### src/rtl/current_sense_adc_if.sv
// Pin-level SPI bundle between the current-sense ADC master and the ADC.
interface current_sense_adc_if;
   logic CS;
   logic CS_CLK;
   logic CS_MISO;

   modport master (output CS, output CS_CLK, input CS_MISO);
   modport slave  (input CS, input CS_CLK, output CS_MISO);
endinterface

### src/rtl/current_sense_adc.sv
// Periodic 16-clock SPI reads of the motor-current ADC, averaged over
// 2^AVG_LOG2 samples, offset-corrected into a signed 13-bit telemetry word.
module current_sense_adc #(
   parameter int CLK_DIV        = 8,
   parameter int SAMPLE_PERIOD  = 3200,
   parameter int AVG_LOG2       = 2,
   parameter int OFFSET_DEFAULT = 2048
) (
   input  logic                     CLK,
   input  logic                     reset_n,
   input  logic                     calibrate,
   current_sense_adc_if.master      spi,
   output logic [11:0]              raw,
   output logic signed [12:0]       current,
   output logic                     current_valid,
   output logic                     frame_error
);
   localparam int DW  = (CLK_DIV > 1) ? $clog2(CLK_DIV) : 1;
   localparam int TW  = (SAMPLE_PERIOD > 1) ? $clog2(SAMPLE_PERIOD) : 1;
   localparam int AW  = 12 + AVG_LOG2;
   localparam int NW  = AVG_LOG2 + 1;

   typedef enum logic [2:0] {IDLE, SETUP, SHIFT, QUIET, UPDATE} state_t;
   state_t state, state_nxt;

   logic [DW-1:0] div;
   logic [3:0]    bit_idx;
   logic          hi;
   logic [15:0]   shreg;
   logic [TW-1:0] timer;
   logic          pending;
   logic          tick, start, div_end, last;
   logic [AW-1:0] acc, acc_sum;
   logic [NW-1:0] cnt;
   logic [11:0]   avg_r, offset;
   logic          cal_armed;
   logic [1:0]    vld_pipe;
   logic          cs_q, sclk_q;

   assign tick    = (timer == TW'(SAMPLE_PERIOD - 1));
   assign start   = (state == IDLE) && (tick || pending);
   assign div_end = (div == DW'(CLK_DIV - 1));
   assign last    = (cnt == NW'((1 << AVG_LOG2) - 1));
   assign acc_sum = acc + AW'(shreg[11:0]);

   always_ff @(posedge CLK or negedge reset_n)
      if (!reset_n) state <= IDLE;
      else          state <= state_nxt;

   always_comb begin
      state_nxt = state;
      cs_q      = 1'b1;
      sclk_q    = 1'b1;
      case (state)
         IDLE:   if (start) state_nxt = SETUP;
         SETUP:  begin
            cs_q = 1'b0;
            if (div_end) state_nxt = SHIFT;
         end
         SHIFT:  begin
            cs_q   = 1'b0;
            sclk_q = hi;
            if (div_end && hi && bit_idx == 4'd15) state_nxt = QUIET;
         end
         QUIET:  if (div_end) state_nxt = UPDATE;
         UPDATE: state_nxt = IDLE;
         default: state_nxt = IDLE;
      endcase
   end

   assign spi.CS     = cs_q;
   assign spi.CS_CLK = sclk_q;

   // Ticks arriving mid-frame collapse into a single pending start.
   always_ff @(posedge CLK or negedge reset_n)
      if (!reset_n) begin
         timer   <= '0;
         pending <= 1'b0;
      end else begin
         timer <= tick ? '0 : timer + 1'b1;
         if (start)                        pending <= 1'b0;
         else if (tick && state != IDLE)   pending <= 1'b1;
      end

   // MISO is captured on the edge that takes CS_CLK high.
   always_ff @(posedge CLK or negedge reset_n)
      if (!reset_n) begin
         div     <= '0;
         bit_idx <= '0;
         hi      <= 1'b0;
         shreg   <= '0;
      end else begin
         if (state == SETUP || state == SHIFT || state == QUIET)
            div <= div_end ? '0 : div + 1'b1;
         else
            div <= '0;
         if (state == SETUP) begin
            bit_idx <= '0;
            hi      <= 1'b0;
         end else if (state == SHIFT && div_end) begin
            if (!hi) begin
               shreg <= {shreg[14:0], spi.CS_MISO};
               hi    <= 1'b1;
            end else begin
               hi      <= 1'b0;
               bit_idx <= bit_idx + 1'b1;
            end
         end
      end

   always_ff @(posedge CLK or negedge reset_n)
      if (!reset_n) begin
         raw           <= '0;
         frame_error   <= 1'b0;
         acc           <= '0;
         cnt           <= '0;
         avg_r         <= '0;
         offset        <= 12'(OFFSET_DEFAULT);
         cal_armed     <= 1'b0;
         vld_pipe      <= '0;
         current       <= '0;
      end else begin
         vld_pipe <= {vld_pipe[0], 1'b0};
         if (calibrate) cal_armed <= 1'b1;
         if (state == UPDATE) begin
            raw <= shreg[11:0];
            if (|shreg[15:12]) frame_error <= 1'b1;
            if (last) begin
               avg_r       <= acc_sum[AW-1:AVG_LOG2];
               acc         <= '0;
               cnt         <= '0;
               vld_pipe[0] <= 1'b1;
               // The calibrating average also reports against itself, i.e. zero.
               if (cal_armed) begin
                  offset    <= acc_sum[AW-1:AVG_LOG2];
                  cal_armed <= 1'b0;
               end
            end else begin
               acc <= acc_sum;
               cnt <= cnt + 1'b1;
            end
         end
         if (vld_pipe[0])
            current <= $signed({1'b0, avg_r}) - $signed({1'b0, offset});
      end

   assign current_valid = vld_pipe[1];
endmodule

### src/flat_wrapper.sv
// flat-port wrapper written by rule: the top's interface ports become plain ports
module current_sense_adc_flat 
#(
   parameter int CLK_DIV        = 8,
   parameter int SAMPLE_PERIOD  = 3200,
   parameter int AVG_LOG2       = 2,
   parameter int OFFSET_DEFAULT = 2048
)
  (CLK, reset_n, calibrate, raw, current, current_valid, frame_error, spi_CS, spi_CS_CLK, spi_CS_MISO);
  current_sense_adc_if spi_i ();
  input  logic CLK;
  input  logic reset_n;
  input  logic calibrate;
  output logic [11:0] raw;
  output logic signed [12:0] current;
  output logic current_valid;
  output logic frame_error;
  output wire logic [$bits(spi_i.CS)-1:0] spi_CS;
  output wire logic [$bits(spi_i.CS_CLK)-1:0] spi_CS_CLK;
  input wire logic [$bits(spi_i.CS_MISO)-1:0] spi_CS_MISO;
  assign spi_CS = spi_i.CS;
  assign spi_CS_CLK = spi_i.CS_CLK;
  assign spi_i.CS_MISO = spi_CS_MISO;
  current_sense_adc #(.CLK_DIV(CLK_DIV), .SAMPLE_PERIOD(SAMPLE_PERIOD), .AVG_LOG2(AVG_LOG2), .OFFSET_DEFAULT(OFFSET_DEFAULT)) u_core (.CLK(CLK), .reset_n(reset_n), .calibrate(calibrate), .spi(spi_i), .raw(raw), .current(current), .current_valid(current_valid), .frame_error(frame_error));
endmodule
### config.mk
export PLATFORM = asap7
export DESIGN_NAME = current_sense_adc_flat
export DESIGN_NICKNAME = d
export VERILOG_FILES = /design/src/rtl/current_sense_adc_if.sv /design/src/rtl/current_sense_adc.sv /design/src/flat_wrapper.sv
export SDC_FILE = /design/constraint.sdc
export NUM_CORES = 1
export LEC_CHECK = 0
export BUFFER_PORTS_ARGS = -buffer_cell BUFx4_ASAP7_75t_R
export CAP_MARGIN = 20
export CORE_MARGIN = 2
export CORE_UTILIZATION = 45
export CORNER = TC
export CTS_CLUSTER_DIAMETER = 10
export CTS_CLUSTER_SIZE = 24
export DETAILED_ROUTE_END_ITERATION = 10
export GPL_ROUTABILITY_DRIVEN = 0
export PLACE_DENSITY = 0.72
export SYNTH_ARGS = -nofsm -noshare
export SYNTH_HDL_FRONTEND = slang
export SYNTH_SLANG_ARGS = --single-unit
### constraint.sdc
# times in ps, capacitances in fF
create_clock -name CLK -period 370 [get_ports CLK]
set_input_delay 55.5 -clock CLK [delete_from_list [all_inputs] [get_ports CLK]]
set_output_delay 55.5 -clock CLK [all_outputs]
set_load 1 [all_outputs]
==> metrics.yaml, run 1 <==
floorplanning:
  core_area_um2: 199
  initial_core_util: 0.461
  row_count: 52
  dieArea_um2: 334
  die_x_um: 18.3
  io_pins: 33
  fp.dieH_um: 18.3
cells_and_area:
  final_area_um2: 105
  diodes: 0
  drive_gt1_frac: 0.343
  nets: 779
  area_growth_pct: 14.2
drt:
  antenna_left: 0
  drc: 0
  vias_per_cell: 6.58
  wl_per_cell_um: 1.68
  vias: 5801
  drtIter0Drc: 152
  first_pass_iters: 3
  wirelength_mm: 1.48
sta:
  setup_slack_ps: 15.9
  max_clock_freq_mhz: 2820
  skew_ps: 5.96
  finalSetupViolCount: 0
  hold_ws_ps: 4.61
  tightest_slew_ps: 130
  finalHoldViolCount: 0
  finalSetupTns_ps: 0
  period_minus_slack_ps: 354
  rsz0062_at_grt: "false"
  slew_viol_final: 0
  post-route-period-util: 0.957
  slew-limit-headroom: 0.594
synth:
  synth_area_per_cell_um2: 0.146
  ys_types: 37
  synth_area_um2: 91.9
  yosys_register_bits: 110
  yosys.area_share.simple: 0.203
  synthXorXnorAreaFrac: 0.0925
  synth_cells: 628
  synth-adder-area-share: 0.0273
  yosys_warnings: 1
  ys_seq_area_frac: 0.454
  synth_compound_area_frac: 0.165
  synth_comb_area_leader: "simple AND/OR/NAND/NOR gates"
critical_path:
  worstSetupEndpointType: "flop"
  slowest_delay_ps: 66
  startpoint: "u_core.offset[0]"
  timing.critical_path.to: "u_core.current[10]"
  worstSetupPathType: "reg -> reg"
  startpoint_type: "flop"
  arrival_ps: 404
  timing.rr.start: "u_core.offset[0]"
  ff2ff_path_depth: 10
  path_cells: "INVx1 > AND2x2 > FAx1 > OR2x2 > AOI221x1 > OR3x1 > AO221x1 > AND4x1 > XNOR2x2 > AOI21x1"
  timing.reg2reg.setup_slack_ps: 16
  r2r-end: "u_core.current[10]"
  path_max_fanout: 3
  required_ps: 420
  slowest_stage: "DFFASRHQNx1"
grt:
  grt_pass1_wl_mm: 2.54
  grt_pass1_vias: 5423
  grt.total_usage: 0.0552
  grt_max_degree: 51
  grt.overflow.total: 0
min_path:
  hold_class: "in -> async"
placement:
  port_buffers: 32
  hpwlAfterDp_mm: 1.11
  placed_area_um2: 103
  pre_cts_slack_ps: 12.5
clock_tree:
  cts_sinks: 110
  clkLatencyLatePin_ps: 70
  cts_buffer_depth: 2
  hold_buffers: 0
  clk_pin_slew_ps: 32
  clock-root-buffer: "BUFx4"
  numCtsBuffers: 9
  tritoncts: "built"
  cts_max_level: 3
run:
  cap_violations: 0
power_and_ir_drop:
  leakage_nw: 93.2
  p_total_mw: 0.408
  ir_drop_v: 0.00197
  powerDensity_nw_per_um2: 3900
run_status:
  status: "finished clean"
[cell families after synthesis]
family / count (synthesis)
buffers and inverters: 103
and+or+nand+nor: 206
xor gates and xnor gates: 53
AOI/OAI and AO/OA: 137
adders and majority gates: 18
DFF: 110
other: 1
[layout by cell type (no fill, tap or decap), drive strengths merged, types with 14 or more instances in the layout]
master / instances
AND2: 39
AO21: 18
AOI21: 21
BUF: 62
DFFASRHQN: 110
INV: 81
MAJ: 16
NAND2: 62
NOR2: 14
OA21: 61
OR2: 21
OR3: 31
TIEHI: 110
XNOR2: 35
XOR2: 18
[report_power, final]
group          internal (mW)          switching [mW]  total, mW
Sequential             0.191  0.00000000000000000878      0.191
Clock                 0.0767                   0.124      0.201
Combinational        0.00157                  0.0150     0.0167
[worst min path at each step]
| stage | startpoint | end |
|---|---|---|
| final | reset_n | u_core.timer[3] |
| after global routing | reset_n | u_core.timer[8] |
| after CTS | reset_n | u_core.timer[5] |
| after detailed placement | u_core.cnt[2] | u_core.cnt[2] |
| after global placement | u_core.cnt[2] | u_core.cnt[2] |
| after floorplan | reset_n | u_core.offset[11] |
[registers in the layout, summed over array words and instances, names as in the netlist]
| register | flops |
|---|---|
| u_core.state | 3 |
| u_core.timer | 12 |
| u_core.shreg | 16 |
| u_core.avg_r | 12 |
| u_core.cnt | 3 |
| u_core.hi | 1 |
| u_core.pending | 1 |
| u_core.current | 13 |
| u_core.frame_error | 1 |
| u_core.acc | 14 |
| u_core.bit_idx | 4 |
| u_core.raw | 12 |
| u_core.cal_armed | 1 |
| u_core.offset | 12 |
| u_core.vld_pipe | 2 |
| u_core.div | 3 |
[stage by stage]
stage / utilization / std cells
2_1_floorplan: - / 737
3_3_place_gp: 0.515 / 865
3_5_place_dp: 0.515 / 865
4_1_cts: 0.526 / 881
5_1_grt: 0.526 / 882
6_report: 0.526 / 882
[what timing repair did]
item	CTS	global route
setup endpoints to repair	0	1
endpoints found under the hold margin	0	0
gates resized for setup	0	0
setup buffers	0	1
[per-layer routing]
layer  routed length (µm)  GRT usage  vias up
M7                      0          0        -
M6                      0          0        0
M5                     26     0.0129        0
M4                    101     0.0177       22
M3                    751      0.111      201
M2                    603      0.128     3338
M1                      -          -     2240
[worst max-delay path, delay by kind of cell, from the launching register on]
family                   cells  cell delay, ps
buffers and inverters        1              23
AND/OR/NAND/NOR              4             120
AO/OA/AOI/OAI                3              61
adder cells (fa/ha/maj)      1              26
flip-flops                   1              66
XOR/XNOR                     1              39
[cell type report]
class | count | area [µm²]
fillers | 988 | 94.5
inverters | 77 | 3.38
flip-flops and latches | 110 | 41.7
tie cells | 110 | 4.81
multi-input cells | 414 | 44.8
clock inverters | 5 | 0.787
clock buffers | 11 | 1.33
well taps | 104 | 3.03
repair buffers | 51 | 5.04
[cells in the mapped netlist (all sizes together)]
cell | instances | share of area
AO221 | 3 | 0.0048
OA22 | 1 | 0.0016
DFFASRHQN | 110 | 0.45
AND2 | 39 | 0.037
OAI22 | 1 | 0.0016
AOI21 | 21 | 0.027
XOR2 | 18 | 0.031
NAND3 | 1 | 0.0017
OA211 | 5 | 0.0063
AND3 | 13 | 0.012
OR4 | 12 | 0.013
NAND2 | 62 | 0.059
BUF | 26 | 0.021
AO22 | 8 | 0.011
NOR2 | 14 | 0.013
XNOR2 | 35 | 0.061
FA | 2 | 0.0044
MAJ | 16 | 0.023
AO32 | 2 | 0.0027
INV | 77 | 0.037
OR2 | 21 | 0.020
AND4 | 8 | 0.0089
AND5 | 1 | 0.0013
OAI21 | 13 | 0.017
OR5 | 2 | 0.0025
AOI22 | 1 | 0.0016
TIEHI | 1 | 0.00048
OA21 | 61 | 0.068
OA31 | 1 | 0.0024
AOI221 | 2 | 0.0044
OR3 | 31 | 0.030
NOR3 | 2 | 0.0035
AO21 | 18 | 0.017
Power figures use the tool's default switching activity.
==> run 2: changes to the inputs <==
--- a/config.mk
+++ b/config.mk
@@ -14,7 +14,7 @@
 export CTS_CLUSTER_SIZE = 24
 export DETAILED_ROUTE_END_ITERATION = 10
 export GPL_ROUTABILITY_DRIVEN = 0
-export PLACE_DENSITY = 0.72
+export PLACE_DENSITY = 0.74
 export SYNTH_ARGS = -nofsm -noshare
 export SYNTH_HDL_FRONTEND = slang
 export SYNTH_SLANG_ARGS = --single-unit
==> constraint.sdc (replaced) <==
# times in ps, capacitances in fF
create_clock -name CLK -period 300 [get_ports CLK]
set_input_delay 15 -clock CLK [delete_from_list [all_inputs] [get_ports CLK]]
set_output_delay 15 -clock CLK [all_outputs]
set_load 1 [all_outputs]
==> run 2 against run 1 <==
  * The flow now finishes with violations (setup timing)
  * Die area unchanged
  * Via count up 1.6%
  * Core utilization up 3.1 points
  * Worst setup slack worse by 45 ps
  * Clock-buffer cell count unchanged
  * Maximum frequency up 7.6%
  * Clock skew down 1.0 ps
  * Critical endpoint unchanged
  * Highest routed layer unchanged
==> metrics.yaml, run 2 (same netlist as run 1, synthesis figures left out) <==
clock_tree:
  cts_max_level: 3  # unchanged
  numCtsBuffers: 9  # unchanged
  clkLatencyLatePin_ps: 67  # -2 ps
  cts_buffer_depth: 2  # unchanged
  clk_pin_slew_ps: 30  # -2 ps
  clock-root-buffer: "BUFx4"
  tritoncts: "built"
  cts_sinks: 110  # unchanged
grt:
  grt_max_degree: 48  # -5.9%
  grt_pass1_vias: 5309  # -2.1%
  grt_pass1_wl_mm: 2.48  # -2.1%
  grt.overflow.total: 0  # unchanged
  grt.total_usage: 0.0545  # -0.000682
drt:
  wl_m2_um: 628  # +4.1%
  first_pass_iters: 3  # unchanged
  dr_wl_m3_um: 727  # -3.2%
  drtIter0Drc: 106  # -30%
  wl_per_cell_um: 1.54  # -8.3%
  wirelength_mm: 1.48  # -0.47%
  antenna_left: 0  # unchanged
  vias: 5895  # +1.6%
  vias_per_cell: 6.16  # -6.3%
  drc: 0  # unchanged
  route.m4.wl_um: 101  # unchanged
cells_and_area:
  layout_common_cells: "DFFASRHQNx1, TIEHIx1, BUFx3"
  diodes: 0  # unchanged
  largest_register: "u_core.shreg"
  largest_reg_flops: 16  # unchanged
  multi_input_area_um2: 45.0  # +0.36%
  register_area_um2: 41.7  # unchanged
  fillers: 1037  # +5.0%
  nets: 855  # +9.8%
  area_growth_pct: 20.9
  drive_gt1_frac: 0.410  # +0.0671
  top_regs: "u_core.shreg (16), u_core.acc (14), u_core.current (13)"
critical_path:
  worstSetupPathType: "reg -> reg"
  path_cells: "INVx2 > AND2x4 > FAx1 > OR2x2 > AOI221x1 > OR3x1 > AO221x1 > AND4x1 > XNOR2x2 > AOI21x1"
  startpoint_type: "flop"
  path_max_fanout: 3  # unchanged
  worstSetupEndpointType: "flop"
  startpoint: "u_core.offset[0]"
  arrival_ps: 377  # -27 ps
  slowest_delay_ps: 69  # +3 ps
  slowest_stage: "DFFASRHQNx1"
  required_ps: 348  # -72 ps
  timing.rr.start: "u_core.offset[0]"
sta:
  period_minus_slack_ps: 329  # -25.0 ps
  setup_slack_ps: -29.1  # -45.0 ps
  post-route-period-util: 1.10  # +0.140
  finalHoldViolCount: 0  # unchanged
  finalSetupViolCount: 27  # +27
  slew_viol_final: 0  # unchanged
  max_clock_freq_mhz: 3040  # +7.6%
  skew_ps: 4.91  # -1.05 ps
  hold_ws_ps: 9.37  # +4.75 ps
  tightest_slew_ps: 216  # +85.8 ps
  rsz0062_at_grt: "true"
  slew-limit-headroom: 0.326  # -0.268
power_and_ir_drop:
  p_int_mw: 0.305  # +13%
  sequentialPowerShare: 0.514  # +0.047
  ir_drop_v: 0.00261  # +32%
  clockPowerShare: 0.437  # -0.055
  p_total_mw: 0.459  # +12%
  swShare: 0.334  # -0.00658
  comb_power_share: 0.049  # +0.008
  power.switching_mw: 0.153  # +10%
  powerDensity_nw_per_um2: 4130  # +6.1%
  leakage_nw: 108  # +16%
placement:
  port_buffers: 32  # unchanged
  hpwlAfterDp_mm: 1.11  # -0.20%
  pre_cts_slack_ps: -33.5  # -46.1 ps
floorplanning:
  fp.dieH_um: 18.3  # unchanged
  dieArea_um2: 334  # unchanged
  io_pins: 33  # unchanged
  row_count: 52  # unchanged
  initial_core_util: 0.461  # unchanged
  core_area_um2: 199  # unchanged
  die_x_um: 18.3  # unchanged
run:
  cap_violations: 0  # unchanged
run_status:
  status: "finished with violations"
  violations: "setup timing"
min_path:
  hold_class: "in -> reg"
  min_from: "calibrate"
[run 2: worst max-delay path, delay by kind of cell, from the launching register on]
family | cells | cell delay (ps)
AO/OA/AOI/OAI | 3 | 59
AND/OR/NAND/NOR | 4 | 106
flip-flops | 1 | 69
buffers and inverters | 1 | 14
XOR/XNOR | 1 | 38
adder cells (fa/ha/maj) | 1 | 22
[run 2: final cells by class]
| cell class | instances | area share |
|---|---|---|
| Tap cell | 104 | 0.0273 |
| Timing Repair Buffer | 127 | 0.106 |
| Tie cell | 110 | 0.0433 |
| Clock buffer | 11 | 0.00959 |
| Clock inverter | 4 | 0.00263 |
| Multi-Input combinational cell | 414 | 0.405 |
| Inverter | 77 | 0.0311 |
| Sequential cell | 110 | 0.376 |
[run 2: metal layers]
layer	vias to the layer above	GRT usage	share of wire
M3	178	0.105	0.49
M1	2390	-	-
M2	3305	0.132	0.43
M5	0	0.0117	0.013
M7	-	0	0
M4	22	0.0184	0.068
M6	0	0	0
[run 2: through the flow]
step / TNS, ps / utilization / area [µm²] / instances
after floorplan: -361 / - / 96.8 / 737
after global placement: -355 / 0.542 / 108 / 924
after detailed placement: -398 / 0.542 / 108 / 924
after CTS: -471 / 0.555 / 111 / 954
after global routing: -692 / 0.557 / 111 / 957
final: -446 / 0.557 / 111 / 957
[run 2: what timing repair did]
| action | 4_1_cts | 5_1_grt |
|---|---|---|
| setup buffers | 6 | 3 |
| gates resized for setup | 2 | 5 |
| pin swaps | 16 | 5 |
| endpoints found under the setup margin | 29 | 33 |
| hold buffers | 9 | 0 |
| hold endpoints to repair | 50 | 0 |
[run 2: final timing paths]
kind / end / slack (ps) / cells past startpoint
worst max-delay path: u_core.current[10] / -29 / 10
worst min-delay path: u_core.cal_armed / 9 / 4
worst min register to register: u_core.frame_error / 55 / 1
worst max register to register: u_core.current[10] / -29 / 10
min in group asynchronous: u_core.raw[3] / 11 / 5
max in group asynchronous: u_core.avg_r[7] / 194 / 5
[run 2: power by group through the flow]
stage	clock network (mW)	logic, mW	registers, mW
floorplan	0	0.00974	0.244
global placement	0	0.0199	0.244
detailed placement	0	0.0199	0.244
CTS	0.206	0.0221	0.236
global route	0.219	0.0246	0.235
finish	0.201	0.0224	0.236
==> run 3: changes to the inputs <==
--- a/config.mk
+++ b/config.mk
@@ -14,6 +14,8 @@
 export CTS_CLUSTER_SIZE = 24
 export DETAILED_ROUTE_END_ITERATION = 10
 export GPL_ROUTABILITY_DRIVEN = 0
+export GPL_TIMING_DRIVEN = 0
+export MAX_ROUTING_LAYER = M5
 export PLACE_DENSITY = 0.74
 export SYNTH_ARGS = -nofsm -noshare
 export SYNTH_HDL_FRONTEND = slang
==> run 3 against run 2 <==
  * The run still ends with setup timing unresolved
  * Global-route usage is 1.8 points higher
  * Die area is the same
  * Routed wire length up 2.1%
  * Design area decreased by 0.58%
  * Core utilization decreased by 0.32 points
  * Register-to-register slack got worse by 13 ps
  * Non-clock buffer count is 22 lower
==> metrics.yaml, run 3 (same netlist as run 1, synthesis figures left out) <==
cells_and_area:
  register_area_um2: 41.7  # unchanged
  diodes: 0  # unchanged
  drive_gt1_frac: 0.395  # -0.0149
  fin_util: 0.554  # -0.00322
  area_growth_pct: 20.2
  multi_input_area_um2: 44.9  # about the same
  largest_reg_flops: 16  # unchanged
  nets: 833  # -2.6%
  layout_common_cells: "DFFASRHQNx1, TIEHIx1, INVx1"
  largest_register: "u_core.shreg"
  top_regs: "u_core.shreg (16), u_core.acc (14), u_core.current (13)"
  fillers: 1050  # +1.3%
power_and_ir_drop:
  p_total_mw: 0.503  # +9.6%
  ir_drop_v: 0.00289  # +11%
  leakage_nw: 104  # -3.5%
  powerDensity_nw_per_um2: 4560  # +10%
critical_path:
  path_max_fanout: 4  # +1
  arrival_ps: 392  # +15 ps
  r2r-end: "u_core.acc[12]"
  worstSetupEndpointType: "flop"
  ff2ff_path_depth: 10  # unchanged
  worstSetupPathType: "reg -> reg"
  timing.rr.start: "u_core.shreg[0]"
  startpoint_type: "flop"
  timing.reg2reg.setup_slack_ps: -42  # -13 ps
  required_ps: 350  # +2 ps
clock_tree:
  clock-root-buffer: "BUFx4"
  cts_sinks: 110  # unchanged
  clkLatencyLatePin_ps: 70  # +2 ps
  cts_buffer_depth: 2  # unchanged
  clk_pin_slew_ps: 32  # +2 ps
  tritoncts: "built"
  numCtsBuffers: 9  # unchanged
  cts_max_level: 3  # unchanged
sta:
  max_clock_freq_mhz: 2930  # -3.7%
  finalSetupTns_ps: -745  # -299 ps
  tightest_slew_ps: 88.3  # -127 ps
  post-route-period-util: 1.14  # +0.0424
  skew_ps: 6.27  # +1.36 ps
  slew-limit-headroom: 0.724  # +0.398
  slew_viol_final: 0  # unchanged
  finalSetupViolCount: 29  # +7.4%
  finalHoldViolCount: 0  # unchanged
  setup_slack_ps: -41.8  # -12.7 ps
  rsz0062_at_grt: "true"
  period_minus_slack_ps: 342  # +12.7 ps
min_path:
  min_from: "spi_CS_MISO"
  whs_endpoint: "u_core.shreg[0]"
  hold_class: "in -> reg"
  whs_path_depth: 4  # unchanged
floorplanning:
  core_area_um2: 199  # unchanged
  row_count: 52  # unchanged
  io_pins: 33  # unchanged
  initial_core_util: 0.461  # unchanged
  fp.dieH_um: 18.3  # unchanged
  die_x_um: 18.3  # unchanged
  dieArea_um2: 334  # unchanged
drt:
  dr_wl_m3_um: 753  # +3.6%
  first_pass_iters: 4  # +1
  wl_per_cell_um: 1.61  # +4.4%
  wl_m2_um: 624  # -0.64%
  route.m4.wl_um: 103  # +2.0%
  wirelength_mm: 1.51  # +2.1%
  drtIter0Drc: 142  # +34%
  vias: 5901  # +0.10%
  vias_per_cell: 6.30  # +2.3%
  antenna_left: 0  # unchanged
  drc: 0  # unchanged
grt:
  grt_pass1_wl_mm: 2.53  # +2.0%
  grt.total_usage: 0.0724  # +0.0179
  grt_max_degree: 111  # +130%
  grt_pass1_vias: 5402  # +1.8%
  grt.overflow.total: 0  # unchanged
run:
  cap_violations: 0  # unchanged
placement:
  pre_cts_slack_ps: -55.1  # -21.6 ps
  port_buffers: 32  # unchanged
  hpwlAfterDp_mm: 1.06  # -4.7%
run_status:
  violations: "setup timing"
  status: "finished with violations"
## run 3: worst max path at each step
| stage | start | cells after the start | to |
|---|---|---|---|
| after global routing | u_core.shreg[0] | 10 | u_core.acc[12] |
| after CTS | u_core.shreg[0] | 10 | u_core.avg_r[8] |
| after global placement | u_core.acc[0] | 9 | u_core.acc[12] |
| final | u_core.shreg[0] | 10 | u_core.acc[12] |
| after floorplan | u_core.acc[0] | 9 | u_core.avg_r[8] |
| after detailed placement | u_core.acc[0] | 9 | u_core.acc[12] |
## run 3: what timing repair did
action / in CTS / in global routing
gates resized for setup: 10 / 4
hold buffers: 5 / 3
endpoints found under the hold margin: 4 / 22
setup endpoints to repair: 43 / 43
setup buffers: 30 / 8
pin swaps: 31 / 21
## run 3: metrics by stage
stage,std cells,hold WS (ps),cell area [µm²]
2_1_floorplan,737,-11.7,96.8
3_3_place_gp,873,49.7,103
3_5_place_dp,873,49.8,103
4_1_cts,924,2.97,109
5_1_grt,936,0.903,110
6_report,936,6.28,110
## run 3: power by group
| part | internal, mW | leakage [nW] | switching, mW |
|---|---|---|---|
| registers | 0.235 | 15.7 | 0.0000000000000000118 |
| clock network | 0.0922 | 2.23 | 0.150 |
| logic | 0.00566 | 86.5 | 0.0191 |
| total | 0.333 | 104 | 0.170 |
## run 3: worst max-delay path, cell delays in order, from the launching register on
cell and delay (ps):
DFFASRHQNx1 65, BUFx6f 23, NOR2x2 11, FAx1 23, MAJx2 34, MAJx2 29
OA21x2 26, OA21x2 30, NAND2x1 12, AND5x1 44, AO22x1 25
## run 3: layout make-up
class | count | area share
Timing Repair Buffer | 80 | 0.0740
Inverter | 77 | 0.0314
Clock buffer | 12 | 0.0124
Tap cell | 104 | 0.0275
Multi-Input combinational cell | 414 | 0.407
Buffer | 25 | 0.0188
Clock inverter | 4 | 0.00766
Tie cell | 110 | 0.0436
Sequential cell | 110 | 0.378
## run 3: metal layers
layer | track usage | share of wire | vias up
M7 | - | 0 | -
M6 | - | 0 | 0
M5 | 0.0141 | 0.017 | 0
M4 | 0.0163 | 0.068 | 20
M3 | 0.112 | 0.50 | 200
M2 | 0.129 | 0.41 | 3334
M1 | - | - | 2347
